--- src/rtl/div_pkg.sv ---
// Shared definitions for the sequential unsigned divider.
package div_pkg;

  localparam int unsigned DIV_W = 32;

  typedef enum logic [1:0] {
    IDLE = 2'd0,
    RUN  = 2'd1,
    DONE = 2'd2
  } div_state_e;

endpackage

--- src/rtl/div_u_step.sv ---
// One restoring shift-subtract iteration: shifts the next dividend bit into the
// partial remainder and emits one quotient bit.
module div_u_step
  import div_pkg::*;
#(
  parameter int unsigned WIDTH = DIV_W
) (
  input  logic [WIDTH-1:0] rem,
  input  logic [WIDTH-1:0] quo,
  input  logic [WIDTH-1:0] divisor,
  output logic [WIDTH-1:0] rem_next,
  output logic [WIDTH-1:0] quo_next
);

  logic [WIDTH:0] shifted;
  logic [WIDTH:0] trial;

  // The partial remainder is always below the divisor, so a failed trial
  // leaves a shifted value that still fits in WIDTH bits.
  always_comb begin
    shifted = {rem, quo[WIDTH-1]};
    trial   = shifted - {1'b0, divisor};
    if (!trial[WIDTH]) begin
      rem_next = trial[WIDTH-1:0];
      quo_next = {quo[WIDTH-2:0], 1'b1};
    end else begin
      rem_next = shifted[WIDTH-1:0];
      quo_next = {quo[WIDTH-2:0], 1'b0};
    end
  end

endmodule

--- src/rtl/div_u_seq.sv ---
// Iterative unsigned divider, one quotient bit per clock, result packed as
// {remainder, quotient} behind a start/busy/done handshake.
module div_u_seq
  import div_pkg::*;
#(
  parameter int unsigned WIDTH = DIV_W
) (
  input  logic                 clk,
  input  logic                 reset,
  input  logic                 start,
  input  logic [WIDTH-1:0]     dividend,
  input  logic [WIDTH-1:0]     divisor,
  output logic                 busy,
  output logic                 done,
  output logic                 div_by_zero,
  output logic [2*WIDTH-1:0]   result
);

  localparam int unsigned CW = $clog2(WIDTH) + 1;

  div_state_e           state_q, state_d;
  logic [CW-1:0]        count_q, count_d;
  logic [WIDTH-1:0]     rem_q, rem_d;
  logic [WIDTH-1:0]     quo_q, quo_d;
  logic [WIDTH-1:0]     dvs_q, dvs_d;
  logic                 dbz_q, dbz_d;
  logic [2*WIDTH-1:0]   result_q, result_d;

  logic [WIDTH-1:0]     step_rem;
  logic [WIDTH-1:0]     step_quo;

  div_u_step #(.WIDTH(WIDTH)) u_step (
    .rem      (rem_q),
    .quo      (quo_q),
    .divisor  (dvs_q),
    .rem_next (step_rem),
    .quo_next (step_quo)
  );

  always_comb begin
    state_d  = state_q;
    count_d  = count_q;
    rem_d    = rem_q;
    quo_d    = quo_q;
    dvs_d    = dvs_q;
    dbz_d    = dbz_q;
    result_d = result_q;
    case (state_q)
      RUN: begin
        rem_d   = step_rem;
        quo_d   = step_quo;
        count_d = count_q + 1'b1;
        // The last iteration writes straight into the result register so
        // that result is valid in the same cycle as done.
        if (count_q == CW'(WIDTH - 1)) begin
          state_d  = DONE;
          result_d = {step_rem, step_quo};
        end
      end
      default: begin
        state_d = IDLE;
        if (start) begin
          count_d = '0;
          if (divisor == '0) begin
            state_d  = DONE;
            dbz_d    = 1'b1;
            result_d = {dividend, {WIDTH{1'b1}}};
          end else begin
            state_d = RUN;
            dbz_d   = 1'b0;
            rem_d   = '0;
            quo_d   = dividend;
            dvs_d   = divisor;
          end
        end
      end
    endcase
  end

  always_ff @(posedge clk) begin
    if (reset) begin
      state_q  <= IDLE;
      count_q  <= '0;
      rem_q    <= '0;
      quo_q    <= '0;
      dvs_q    <= '0;
      dbz_q    <= 1'b0;
      result_q <= '0;
    end else begin
      state_q  <= state_d;
      count_q  <= count_d;
      rem_q    <= rem_d;
      quo_q    <= quo_d;
      dvs_q    <= dvs_d;
      dbz_q    <= dbz_d;
      result_q <= result_d;
    end
  end

  assign busy        = (state_q == RUN);
  assign done        = (state_q == DONE);
  assign div_by_zero = dbz_q;
  assign result      = result_q;

endmodule

--- config.mk ---
export PLATFORM = asap7
export DESIGN_NAME = div_u_seq
export DESIGN_NICKNAME = d
export VERILOG_FILES = /design/src/rtl/div_pkg.sv /design/src/rtl/div_u_step.sv /design/src/rtl/div_u_seq.sv
export SDC_FILE = /design/constraint.sdc
export NUM_CORES = 1
export LEC_CHECK = 0
export ABC_AREA = 1
export BUFFER_PORTS_ARGS = -buffer_cell BUFx2_ASAP7_75t_R
export CAP_MARGIN = 20
export CORE_MARGIN = 1
export CORE_UTILIZATION = 30
export CORNER = BC
export CTS_CLUSTER_SIZE = 14
export DETAILED_ROUTE_END_ITERATION = 7
export SLEW_MARGIN = 10
export SYNTH_ARGS = -nofsm -noshare
export SYNTH_HDL_FRONTEND = slang
export SYNTH_SLANG_ARGS = --single-unit
--- constraint.sdc ---
# times in ps, capacitances in fF
create_clock -name clk -period 660 [get_ports clk]
set_clock_uncertainty 20 [all_clocks]
set_input_delay 198 -clock clk [delete_from_list [all_inputs] [get_ports clk]]
set_output_delay 198 -clock clk [all_outputs]
set_load 2 [all_outputs]
Word level (Yosys, flattened, before mapping)
Cells that the tools add are included.
- flip-flop bits (word level): 169
- latch bits: 0
- memory bits (writable): 0
- ROM bits: 0
- output and inout bits: 67
- word-level logic and storage cells: 42
- memories kept: 0
- $add $sub $neg: 2
- multipliers: 0
- div/mod/pow operators: 0
- $lt $le $gt $ge: 0
- equal/unequal tests: 5
- shift operators: 0
- mux-type cells: 19
- bitwise gates (word level): 2
- reduce and logical (&&, ||, !) cells: 7
- operator list (cell ; number):
    $mux 64 ; 4
    $mux 32 ; 7
    $sub 33x32->33 ; 1
    $logic_not 32->1 ; 1
    $mux 6 ; 2
    $mux 2 ; 4
    $add 6x1->6 const B ; 1
    $eq 6x5->1 const B ; 1
    $reduce_and 3->1 ; 2
    $reduce_and 2->1 ; 2
    $reduce_bool 2->1 ; 2
    $eq 2x1->1 const B ; 1
    $eq 2x2->1 const B ; 1
    $mux 1 ; 2
    $ne 2x1->1 const B ; 1
    $ne 2x2->1 const B ; 1
    $not 1->1 ; 2

Longest topological paths before layout
Gate-level depths: netlist (run 1).
- word-level depth: 4
- mapped depth: 16

Modules after synthesis
A second synthesis (run 1) with hierarchy kept.
- cells, all modules: 1704
- area total of the unflattened synthesis: 202.152 sq um
- by module, submodules not included (module ; times used ; cells each ; area each (sq um) ; sequential area each (sq um)):
    div_u_seq ; 1 ; 1060 ; 136.804 ; 49.280
    div_u_step ; 1 ; 644 ; 65.348 ; 0.000

Least setup slack after synthesis (run 1)
OpenSTA, ideal clock, no wires.
- kind: input port to flip-flop
- from: input port divisor[22]
- to: register result_q[1] (netlist: result[1])
- setup time: 15.2 ps
- arrival time: 365.7 ps
- path slack: 259.1 ps
- cell stages on the path: 9
- path buffers: 1
- cells stage by stage: OR4x1 > NOR2x1 > AND2x2 > NAND3x1 > OR2x2 > AND2x2 > INVx1 > BUFx2 > OA211x2
- word-level cells in the longest chain between the ends: 3
- ends and longest elaborated chain (element ; line ; source):
    start: declaration ; div_u_seq.sv:12 ; input logic [WIDTH-1:0] divisor,
    $logic_not 32->1 ; div_u_seq.sv:64 ; if (divisor == '0) begin
    $reduce_bool 2->1 (no line) ; -- ;
    $reduce_and 3->1 (no line) ; -- ;
    end signal: assignment ; div_u_seq.sv:96 ; result_q <= result_d;
    end: declaration ; div_u_seq.sv:27 ; logic [2*WIDTH-1:0] result_q, result_d;
Every way passes these cells.
A chain may end at the register's enable or synchronous reset.

Final worst setup path (run 1)
- from: input port divisor[22]
- to: register result_q[0] (netlist: result[0])
The elaborated chain is that of the path after synthesis.

==> metrics.md, run 1 <==
| Metric | Value |
|---|---|
| CP startpoint kind | `primary input` |
| HP Class | `register to register` |
| CTS root buffer | `BUFx8` |
| Die ar. | `roughly 650 µm²` |
| Area Growth Syn to Fin | `10.3%` |
| Most frequent cells in the layout | `INVx1 (213), NAND2x1 (178), DFFHQNx1 (169)` |
| Worst-Skew Late Latency | `just over 60 ps` |
| Leakage | `between 0.1 and 0.15 µW` |
| Logic gate share of total power | `approximately a third` |
| Initial Util | `between 30% and 40%` |
| Clk network pwr share | `34.3%` |
| Number of remaining DRC errors | `0` |
| Placed Cells | `1646` |
| Buffers on Ports | `133` |
| First-pass iteration count of the detailed router | `4` |
| CTS Buf Count | `17` |
| Number of diodes | `0` |
| Worst EP arrival | `about 460 ps` |
| Clk buf depth | `2` |
| DR WL/cell | `2.25 µm` |
| Area of the multi-input gates | `101 µm²` |
| Setup CP Type | `primary input to register` |
| Final setup vio count | `0` |
| VDD IR max | `between 3 and 4 mV` |
| Placer Congestion | `around 0.6` |
| Switching Power | `between 500 and 600 µW` |
| Max FO, Critical Path | `35` |
| Status | `completed` |
| # fillers | `approximately 2600` |
| Slew Limit Headroom | `about a quarter` |
| YS warnings | `1` |
| Global route total overflow | `0` |
| Cts repair resizes | `0` |
| Proportion of layout cells with a drive suffix above 1 | `between 30% and 40%` |
| PD cells | `7720 mW/mm²` |
| Syn Inst Count | `1403` |
| Final Util | `33.3%` |
| RSZ-0062 raised after global routing | `no` |
| Slowest CP cell | `AND2x2` |
| Post-synthesis register bit count | `169` |
| Routed Antenna Nets | `0` |
| Die X | `~26 µm` |
| Crit end category | `register` |
| Slew Limit Fails | `0` |
| Mapped Avg Cell Area | `0.119 µm²` |
| Fin cells | `1678` |
| Ports | `around 130` |
| Nets | `between 1500 and 2000` |
| Seq pwr share | `30.9%` |
| Core area | `about 550 µm²` |
| Worst hold margin | `25.9 ps` |
| CP cell instances | `BUFx2, OR4x1, NOR2x1, AND2x2, NAND3x1, OR2x2, AND2x2, INVx1, BUFx3, OA21x2, OA21x2` |
| Worst stage delay on the critical path | `41 ps` |
| Die Height | `~26 µm` |
| Storage cell area | `approximately 50 µm²` |
| CTS HTree Levels | `4` |
| Final wirelength | `3770 µm` |
| Clock Sinks | `169` |
| Syn nets | `1471` |
| GRT Util Overall | `7.10%` |
| Worst Tran Pin Value | `242 ps` |
| Post-CTS Hold Fix Bufs | `0` |
| Vias in the first global route | `between 10000 and 15000` |
| Max Clock Freq | `roughly 2300 MHz` |
| Largest net degree at the start of global routing | `65` |
| Vias per cell | `6.94` |
| Switch share | `35.4%` |
| Reg clk slew, reported paths | `10 ps` |
| Final setup TNS | `0 ps` |
| Cell variety after synth | `32` |
| Int Pwr | `around 920 µW` |
| CTS tree | `done` |
| DRT iter0 DRCs | `192` |
| Vias | `about 12000` |
| Register area share after synthesis | `about 30%` |
| Placed Instance Area | `approximately 180 µm²` |
| Commonest non-fill, non-tap cell in the layout | `INVx1` |
| Req. time, crit path | `between 600 and 700 ps` |
| Crit share post-route | `65.1%` |
| HPWL reported at the end of detailed placement | `between 2000 and 3000 µm` |
| Minimum clock period | `between 400 and 500 ps` |
| Global-route wire length before repair | `between 5000 and 6000 µm` |
| Design area | `about 180 µm²` |
| Post-CTS setup buffers | `0` |
| Cell area after synthesis | `about 170 µm²` |
| Std cell rows | `between 80 and 90` |
| Maximum Capacitance Violations | `0` |
| Fin. Hold Viols | `0` |
[flip-flops by register name (all words and copies together) (netlist names)]
name / cells
state_q: 2
count_q: 6
dvs_q: 32
quo_q: 32
rem_q: 32
result: 64
div_by_zero: 1
[metrics by stage]
| stage | total power, µW | setup slack [ps] |
|---|---|---|
| floorplan | 896 | 259 |
| global placement | 942 | 174 |
| detailed placement | 944 | 174 |
| CTS | 1430 | 239 |
| global route | 1460 | 225 |
| finish | 1420 | 231 |
[power groups by stage]
stage	logic (µW)	registers (µW)	clock network, µW
after global routing	516	441	506
after detailed placement	493	451	0
after CTS	495	440	493
after global placement	492	451	0
after floorplan	452	445	0
final	495	439	488
[metal layers]
layer	track usage [%]	up-vias	wire, µm
M1	-	4666	-
M2	16.2	6397	1540
M3	14.6	477	1850
M4	1.84	102	267
M5	1.88	0	111
M6	0	0	0
M7	0	-	0
[worst paths after layout]
path | slack [ps] | depth (start not counted) | start | to
max | 231 | 11 | divisor[22] | result[0]
min | 26 | 2 | result[45] | result[45]
max reg2reg | 245 | 15 | quo_q[31] | rem_q[11]
min reg2reg | 26 | 2 | result[45] | result[45]
[kinds of logic (layout without fill, tap and decap cells)]
| group | count (synthesis) | in the layout | share of synthesized area [%] |
|---|---|---|---|
| fa+ha+maj | 1 | 1 | 0.122 |
| flops | 169 | 169 | 29.5 |
| simple gates | 480 | 480 | 28.2 |
| compound gates | 386 | 386 | 25.8 |
| xor+xnor | 67 | 67 | 6.46 |
| buf+inv | 300 | 401 | 9.90 |
[area by class of cell]
type,count,share of cell area (%)
clock buffers,26,3.83
clock inverters,6,0.309
inverters,222,5.35
multi-input cells,934,55.0
flip-flops and latches,169,26.8
well taps,174,2.76
repair buffers,147,6.00
[worst max-delay path: cells and delay by family]
family | cells | cell delay [ps]
buf+inv | 3 | 68
compound gates | 2 | 40
simple gates | 6 | 135
[cell usage after synthesis, drive strengths merged]
library cell,instances,area share [%]
AO21,50,2.6
NAND3,4,0.38
XNOR2,18,1.7
OR2,6,0.31
AND4,1,0.061
AOI21,129,9.0
AO32,1,0.070
BUF,78,4.0
NAND2,183,9.7
OR4,40,2.4
OR5,1,0.070
NOR3,1,0.096
AND2,39,2.0
INV,222,5.9
NOR2,202,13
OAI21,73,5.1
DFFHQN,169,30
AND3,3,0.16
OA21,36,2.2
XOR2,49,4.7
FA,1,0.12
OA211,97,6.8
Power figures use the tool's default switching activity.
==> run 2: changes to the inputs <==
==> constraint.sdc (replaced) <==
# times in ps, capacitances in fF
create_clock -name clk -period 440 [get_ports clk]
set_clock_uncertainty 20 [all_clocks]
set_input_delay 132 -clock clk [delete_from_list [all_inputs] [get_ports clk]]
set_output_delay 132 -clock clk [all_outputs]
set_load 2 [all_outputs]
==> metrics.md, run 2 (synthesis gave the netlist of run 1 again) <==
| Metric | Value |
|---|---|
| Commonest non-fill, non-tap cell in the layout | `INVx1` |
| Minimum clock period | `around 360 ps` |
| Number of diodes | `0` |
| Worst reg2reg path depth | `16` |
| Total power draw | `between 2000 and 2500 µW` |
| Leakage | `0.118 µW` |
| Worst stage delay on the critical path | `47 ps` |
| Clk buf depth | `2` |
| Post-CTS setup buffers | `0` |
| Switch share | `35.2%` |
| CTS HTree Levels | `4` |
| Most frequent cells in the layout | `INVx1 (213), NAND2x1 (178), DFFHQNx1 (169)` |
| Setup CP Type | `register to register` |
| Cts repair resizes | `0` |
| Largest net degree at the start of global routing | `49` |
| Number of remaining DRC errors | `0` |
| Global route total overflow | `0` |
| First-pass iteration count of the detailed router | `4` |
| CTS Buf Count | `17` |
| Final setup TNS | `0 ps` |
| Max FO, Critical Path | `18` |
| Crit path from | `dvs_q[0]` |
| Post-CTS Hold Fix Bufs | `0` |
| CP bufs+invs | `4` |
| Crit path top cell by count | `OAI21x1` |
| Number of flip-flops in the largest register | `64` |
| Vias in the first global route | `~11000` |
| Worst EP arrival | `roughly 400 ps` |
| CTS tree | `done` |
| Fin. Hold Viols | `0` |
| Setup Slack @ Placement | `roughly 52 ps` |
| Crit path depth | `16` |
| Initial Util | `between 30% and 40%` |
| CP cell instances | `INVx1, NAND2x1, INVx1, FAx1, INVx1, NOR2x1, OAI21x1, OAI21x1, AOI21x1, OAI21x1, NOR2x1, OAI21x1, BUFx6f, NOR2x1, NOR2x2, AOI21x1` |
| HP Class | `register to register` |
| Worst-Skew Late Latency | `between 60 and 70 ps` |
| CP delay by family, top | `compound AO/OA/AOI/OAI gates` |
| Crit end category | `register` |
| Die Height | `between 20 and 30 µm` |
| R2r setup slk | `roughly 80 ps` |
| Final wirelength | `3710 µm` |
| GRT Util Overall | `around 7%` |
| Clock Sinks | `169` |
| Nets | `roughly 1600` |
| Worst hold margin | `around 26 ps` |
| Routed Antenna Nets | `0` |
| Vias | `about 12000` |
| Die X | `~26 µm` |
| RSZ-0062 raised after global routing | `no` |
| Area Growth Syn to Fin | `10.6%` |
| Std cell rows | `just under 90` |
| Maximum Capacitance Violations | `0` |
| CTS root buffer | `BUFx8` |
| Global-route wire length before repair | `roughly 5700 µm` |
| Reg-to-Reg End | `rem_q[9]` |
| Critical Path End | `rem_q[9]` |
| DRT iter0 DRCs | `184` |
| Slew Limit Headroom | `between 50% and 60%` |
| Worst r2r src | `dvs_q[0]` |
| PD cells | `around 11000 mW/mm²` |
| Worst Tran Pin Value | `roughly 140 ps` |
| Clk network pwr share | `between 30% and 40%` |
| Core area | `about 550 µm²` |
| Logic gate share of total power | `a little over a third` |
| Ports | `roughly 130` |
| Status | `completed` |
| Max Clock Freq | `about 2800 MHz` |
| # fillers | `2583` |
| Proportion of layout cells with a drive suffix above 1 | `between 30% and 40%` |
| Int Pwr | `between 1000 and 1500 µW` |
| Slowest CP cell | `DFFHQNx1` |
| DR WL/cell | `2.21 µm` |
| Req. time, crit path | `472 ps` |
| Placer Congestion | `roughly 0.59` |
| VDD IR max | `about 4.3 mV` |
| Crit share post-route | `82.2%` |
| Reg clk slew, reported paths | `~11 ps` |
| Vias per cell | `approximately 7` |
| Seq pwr share | `about a third` |
| HPWL reported at the end of detailed placement | `approximately 3000 µm` |
| Die ar. | `roughly 650 µm²` |
| CP startpoint kind | `register` |
| Buffers on Ports | `between 100 and 150` |
| Slew Limit Fails | `0` |
| Switching Power | `between 700 and 800 µW` |
| Fin worst setup slack | `78.5 ps` |
| Final setup vio count | `0` |
run 2: cell types whose count changed in the layout (fill, tap and decap cells not counted), sizes merged:
| cell | before | now |
|---|---|---|
| BUF | 173 | 179 |
| INV | 228 | 226 |
run 2: worst min path at each step:
stage	slack, ps	cells past startpoint	end	startpoint
detailed placement	25	2	result[46]	result[46]
finish	26	2	result[56]	result[56]
global route	28	2	result[56]	result[56]
CTS	26	2	result[46]	result[46]
global placement	26	2	result[47]	result[47]
floorplan	24	2	result[32]	result[32]
run 2: per-layer routing:
| metal | GRT usage [%] | wire, µm |
|---|---|---|
| M2 | 15.7 | 1520 |
| M3 | 14.6 | 1860 |
| M4 | 1.78 | 239 |
| M5 | 1.77 | 93 |
| M6 | 0 | 0 |
| M7 | 0 | 0 |
run 2: layout make-up:
| cell class | count | area, µm² | area share [%] |
|---|---|---|---|
| clock buffer | 23 | 6.63 | 3.59 |
| clock inverter | 4 | 0.379 | 0.205 |
| inverter | 222 | 9.84 | 5.33 |
| multi-input combinational | 934 | 101 | 54.8 |
| sequential | 169 | 49.3 | 26.7 |
| tap | 174 | 5.07 | 2.75 |
| timing repair buffer | 156 | 12.2 | 6.62 |
run 2: per-stage QoR:
stage | instances | utilization (%) | instance area (µm²)
2_1_floorplan | 1403 | - | 167
3_3_place_gp | 1655 | 32.1 | 178
3_5_place_dp | 1655 | 32.1 | 178
4_1_cts | 1682 | 33.4 | 185
5_1_grt | 1682 | 33.4 | 185
6_report | 1682 | 33.4 | 185
run 2: worst min-delay path, stage by stage, from the launching register on:
cell and delay, ps:
DFFHQNx1 36, AO21x1 15, AOI21x1 6
run 2: power by group through the flow:
stage / sequential [µW] / combinational, µW / clock, µW
floorplan: 667 / 677 / 0
CTS: 660 / 743 / 698
detailed placement: 676 / 741 / 0
global route: 661 / 774 / 717
finish: 659 / 741 / 688
global placement: 676 / 740 / 0
==> run 3: changes to the inputs <==
==> constraint.sdc (replaced) <==
# times in ps, capacitances in fF
create_clock -name clk -period 300 [get_ports clk]
set_clock_uncertainty 20 [all_clocks]
set_input_delay 90 -clock clk [delete_from_list [all_inputs] [get_ports clk]]
set_output_delay 90 -clock clk [all_outputs]
set_load 2 [all_outputs]
==> metrics.md, run 3 (synthesis gave the netlist of run 1 again) <==
| Metric | Value |
|---|---|
| HPWL reported at the end of detailed placement | `3140 µm` |
| Final setup vio count | `3` |
| Slowest CP cell | `DFFHQNx1` |
| Clock Sinks | `~170` |
| Setup CP Type | `register to register` |
| Failing checks | `negative setup slack` |
| Crit path top cell by count | `AOI21x1` |
| Storage cell area | `slightly below 50 µm²` |
| Die X | `~26 µm` |
| Worst-Skew Late Latency | `a little over 60 ps` |
| Buffers on Ports | `133` |
| Ports | `around 130` |
| # fillers | `around 2600` |
| Leakage | `0.132 µW` |
| Final wirelength | `3950 µm` |
| Switch share | `a little over a third` |
| Largest net degree at the start of global routing | `between 60 and 70` |
| Fin worst setup slack | `-0.261 ps` |
| Number of flip-flops in the largest register | `64` |
| Total power draw | `around 3300 µW` |
| CTS HTree Levels | `4` |
| PD cells | `between 15000 and 20000 mW/mm²` |
| CP startpoint kind | `register` |
| Nets | `1669` |
| CTS tree | `done` |
| Global-route wire length before repair | `around 6000 µm` |
| CP cell instances | `INVx1, NAND2x1, INVx1, FAx1, BUFx3, NAND2x2, AOI21x1, NAND2x1, AOI21x1, OAI21x1, AOI21x1, OAI21x1, BUFx6f, BUFx24, NOR2x2, NOR2x2, AOI21x1` |
| Logic gate share of total power | `a little under two fifths` |
| Worst stage delay on the critical path | `41 ps` |
| DR WL/cell | `~2.2 µm` |
| Number of diodes | `0` |
| First-pass iteration count of the detailed router | `5` |
| Commonest non-fill, non-tap cell in the layout | `INVx1` |
| Status | `finished with violations` |
| Initial Util | `a little under a third` |
| Clk network pwr share | `between 30% and 40%` |
| CP bufs+invs | `5` |
| Worst Tran Pin Value | `just over 100 ps` |
| Die Height | `between 20 and 30 µm` |
| Global route total overflow | `0` |
| Vias per cell | `6.82` |
| Minimum clock period | `300 ps` |
| Final Util | `between 30% and 40%` |
| CTS root buffer | `BUFx8` |
| Routed Antenna Nets | `0` |
| Most frequent cells in the layout | `INVx1 (208), NAND2x1 (176), DFFHQNx1 (162)` |
| Final setup TNS | `-0.393 ps` |
| Core area | `roughly 550 µm²` |
| Area of the multi-input gates | `102 µm²` |
| Clk buf depth | `2` |
| Vias | `between 10000 and 15000` |
| Placer Congestion | `around 0.59` |
| Vias in the first global route | `~11000` |
| DRT iter0 DRCs | `roughly 230` |
| Seq pwr share | `between 20% and 30%` |
| Die ar. | `655 µm²` |
| Crit end category | `register` |
| RSZ-0062 raised after global routing | `yes` |
| Int Pwr | `between 2000 and 2500 µW` |
| Proportion of layout cells with a drive suffix above 1 | `roughly two fifths` |
| Max FO, Critical Path | `5` |
| GRT Util Overall | `between 7 and 8%` |
| Area Growth Syn to Fin | `18.3%` |
| Number of remaining DRC errors | `0` |
| CTS Buf Count | `17` |
| CP delay by family, top | `buffers and inverters` |
| Worst EP arrival | `between 300 and 400 ps` |
| HP Class | `register to register` |
| Fin. Hold Viols | `0` |
| VDD IR max | `roughly 7.4 mV` |
| Switching Power | `1170 µW` |
| Slew Limit Fails | `0` |
| Slew Limit Headroom | `just under 70%` |
| Req. time, crit path | `approximately 330 ps` |
| Std cell rows | `87` |
| Maximum Capacitance Violations | `0` |
| Reg clk slew, reported paths | `about 14 ps` |
| Max Clock Freq | `3330 MHz` |
| Crit share post-route | `100%` |
-- run 3: layout make-up --
| cell class | count | share of cell area, % |
|---|---|---|
| repair buffers | 257 | 11.6 |
| clock buffers | 22 | 3.53 |
| well taps | 174 | 2.57 |
| multi-input cells | 934 | 51.4 |
| inverters | 222 | 5.02 |
| clock inverters | 10 | 0.864 |
| flip-flops and latches | 169 | 25.0 |
-- run 3: worst reg2reg max path, delay by kind of cell, from the launching register on --
kind                     cells  stage delay, ps
adder cells (fa/ha/maj)      1              21
AO/OA/AOI/OAI                6              70
flip-flops                   1              41
buffers and inverters        5              82
AND/OR/NAND/NOR              5              53
-- run 3: power by group through the flow --
stage | registers, µW | clock network (µW) | logic [µW]
floorplan | 978 | 0 | 993
global placement | 981 | 0 | 1160
detailed placement | 981 | 0 | 1160
CTS | 957 | 1140 | 1180
global route | 958 | 1160 | 1270
finish | 956 | 1120 | 1220
-- run 3: repair_timing --
item | 4_1_cts | 5_1_grt
resized for setup | 7 | 14
pin swaps | 3 | 24
hold buffers | 0 | 0
setup endpoints to repair | 20 | 64
cloned | 1 | 3
setup buffers | 7 | 16
-- run 3: per-layer routing --
layer / GRT usage (%) / up-vias / wire length, µm
M2: 16.7 / 6676 / 1590
M7: 0 / - / 0
M6: 0 / 0 / 0
M5: 1.89 / 0 / 115
M1: - / 4888 / -
M4: 1.71 / 108 / 267
M3: 15.1 / 524 / 1980
-- run 3: path summary, 6_finish.rpt --
check / depth (start not counted) / startpoint / end / slack, ps
max: 17 / dvs_q[0] / rem_q[25] / -0.3
min: 2 / result[47] / result[47] / 25
max reg2reg: 17 / dvs_q[0] / rem_q[25] / -0.3
min reg2reg: 2 / result[47] / result[47] / 25
-- run 3: per-stage QoR --
step | hold WS [ps] | cells | cell area (µm²) | setup slack [ps]
finish | 25.4 | 1788 | 197 | -0.261
detailed placement | 25.4 | 1729 | 185 | -15.6
CTS | 25.9 | 1769 | 195 | 0.160
global route | 26.7 | 1788 | 197 | -11.4
floorplan | 24.1 | 1403 | 167 | -17.5
global placement | 25.3 | 1729 | 185 | -16.5
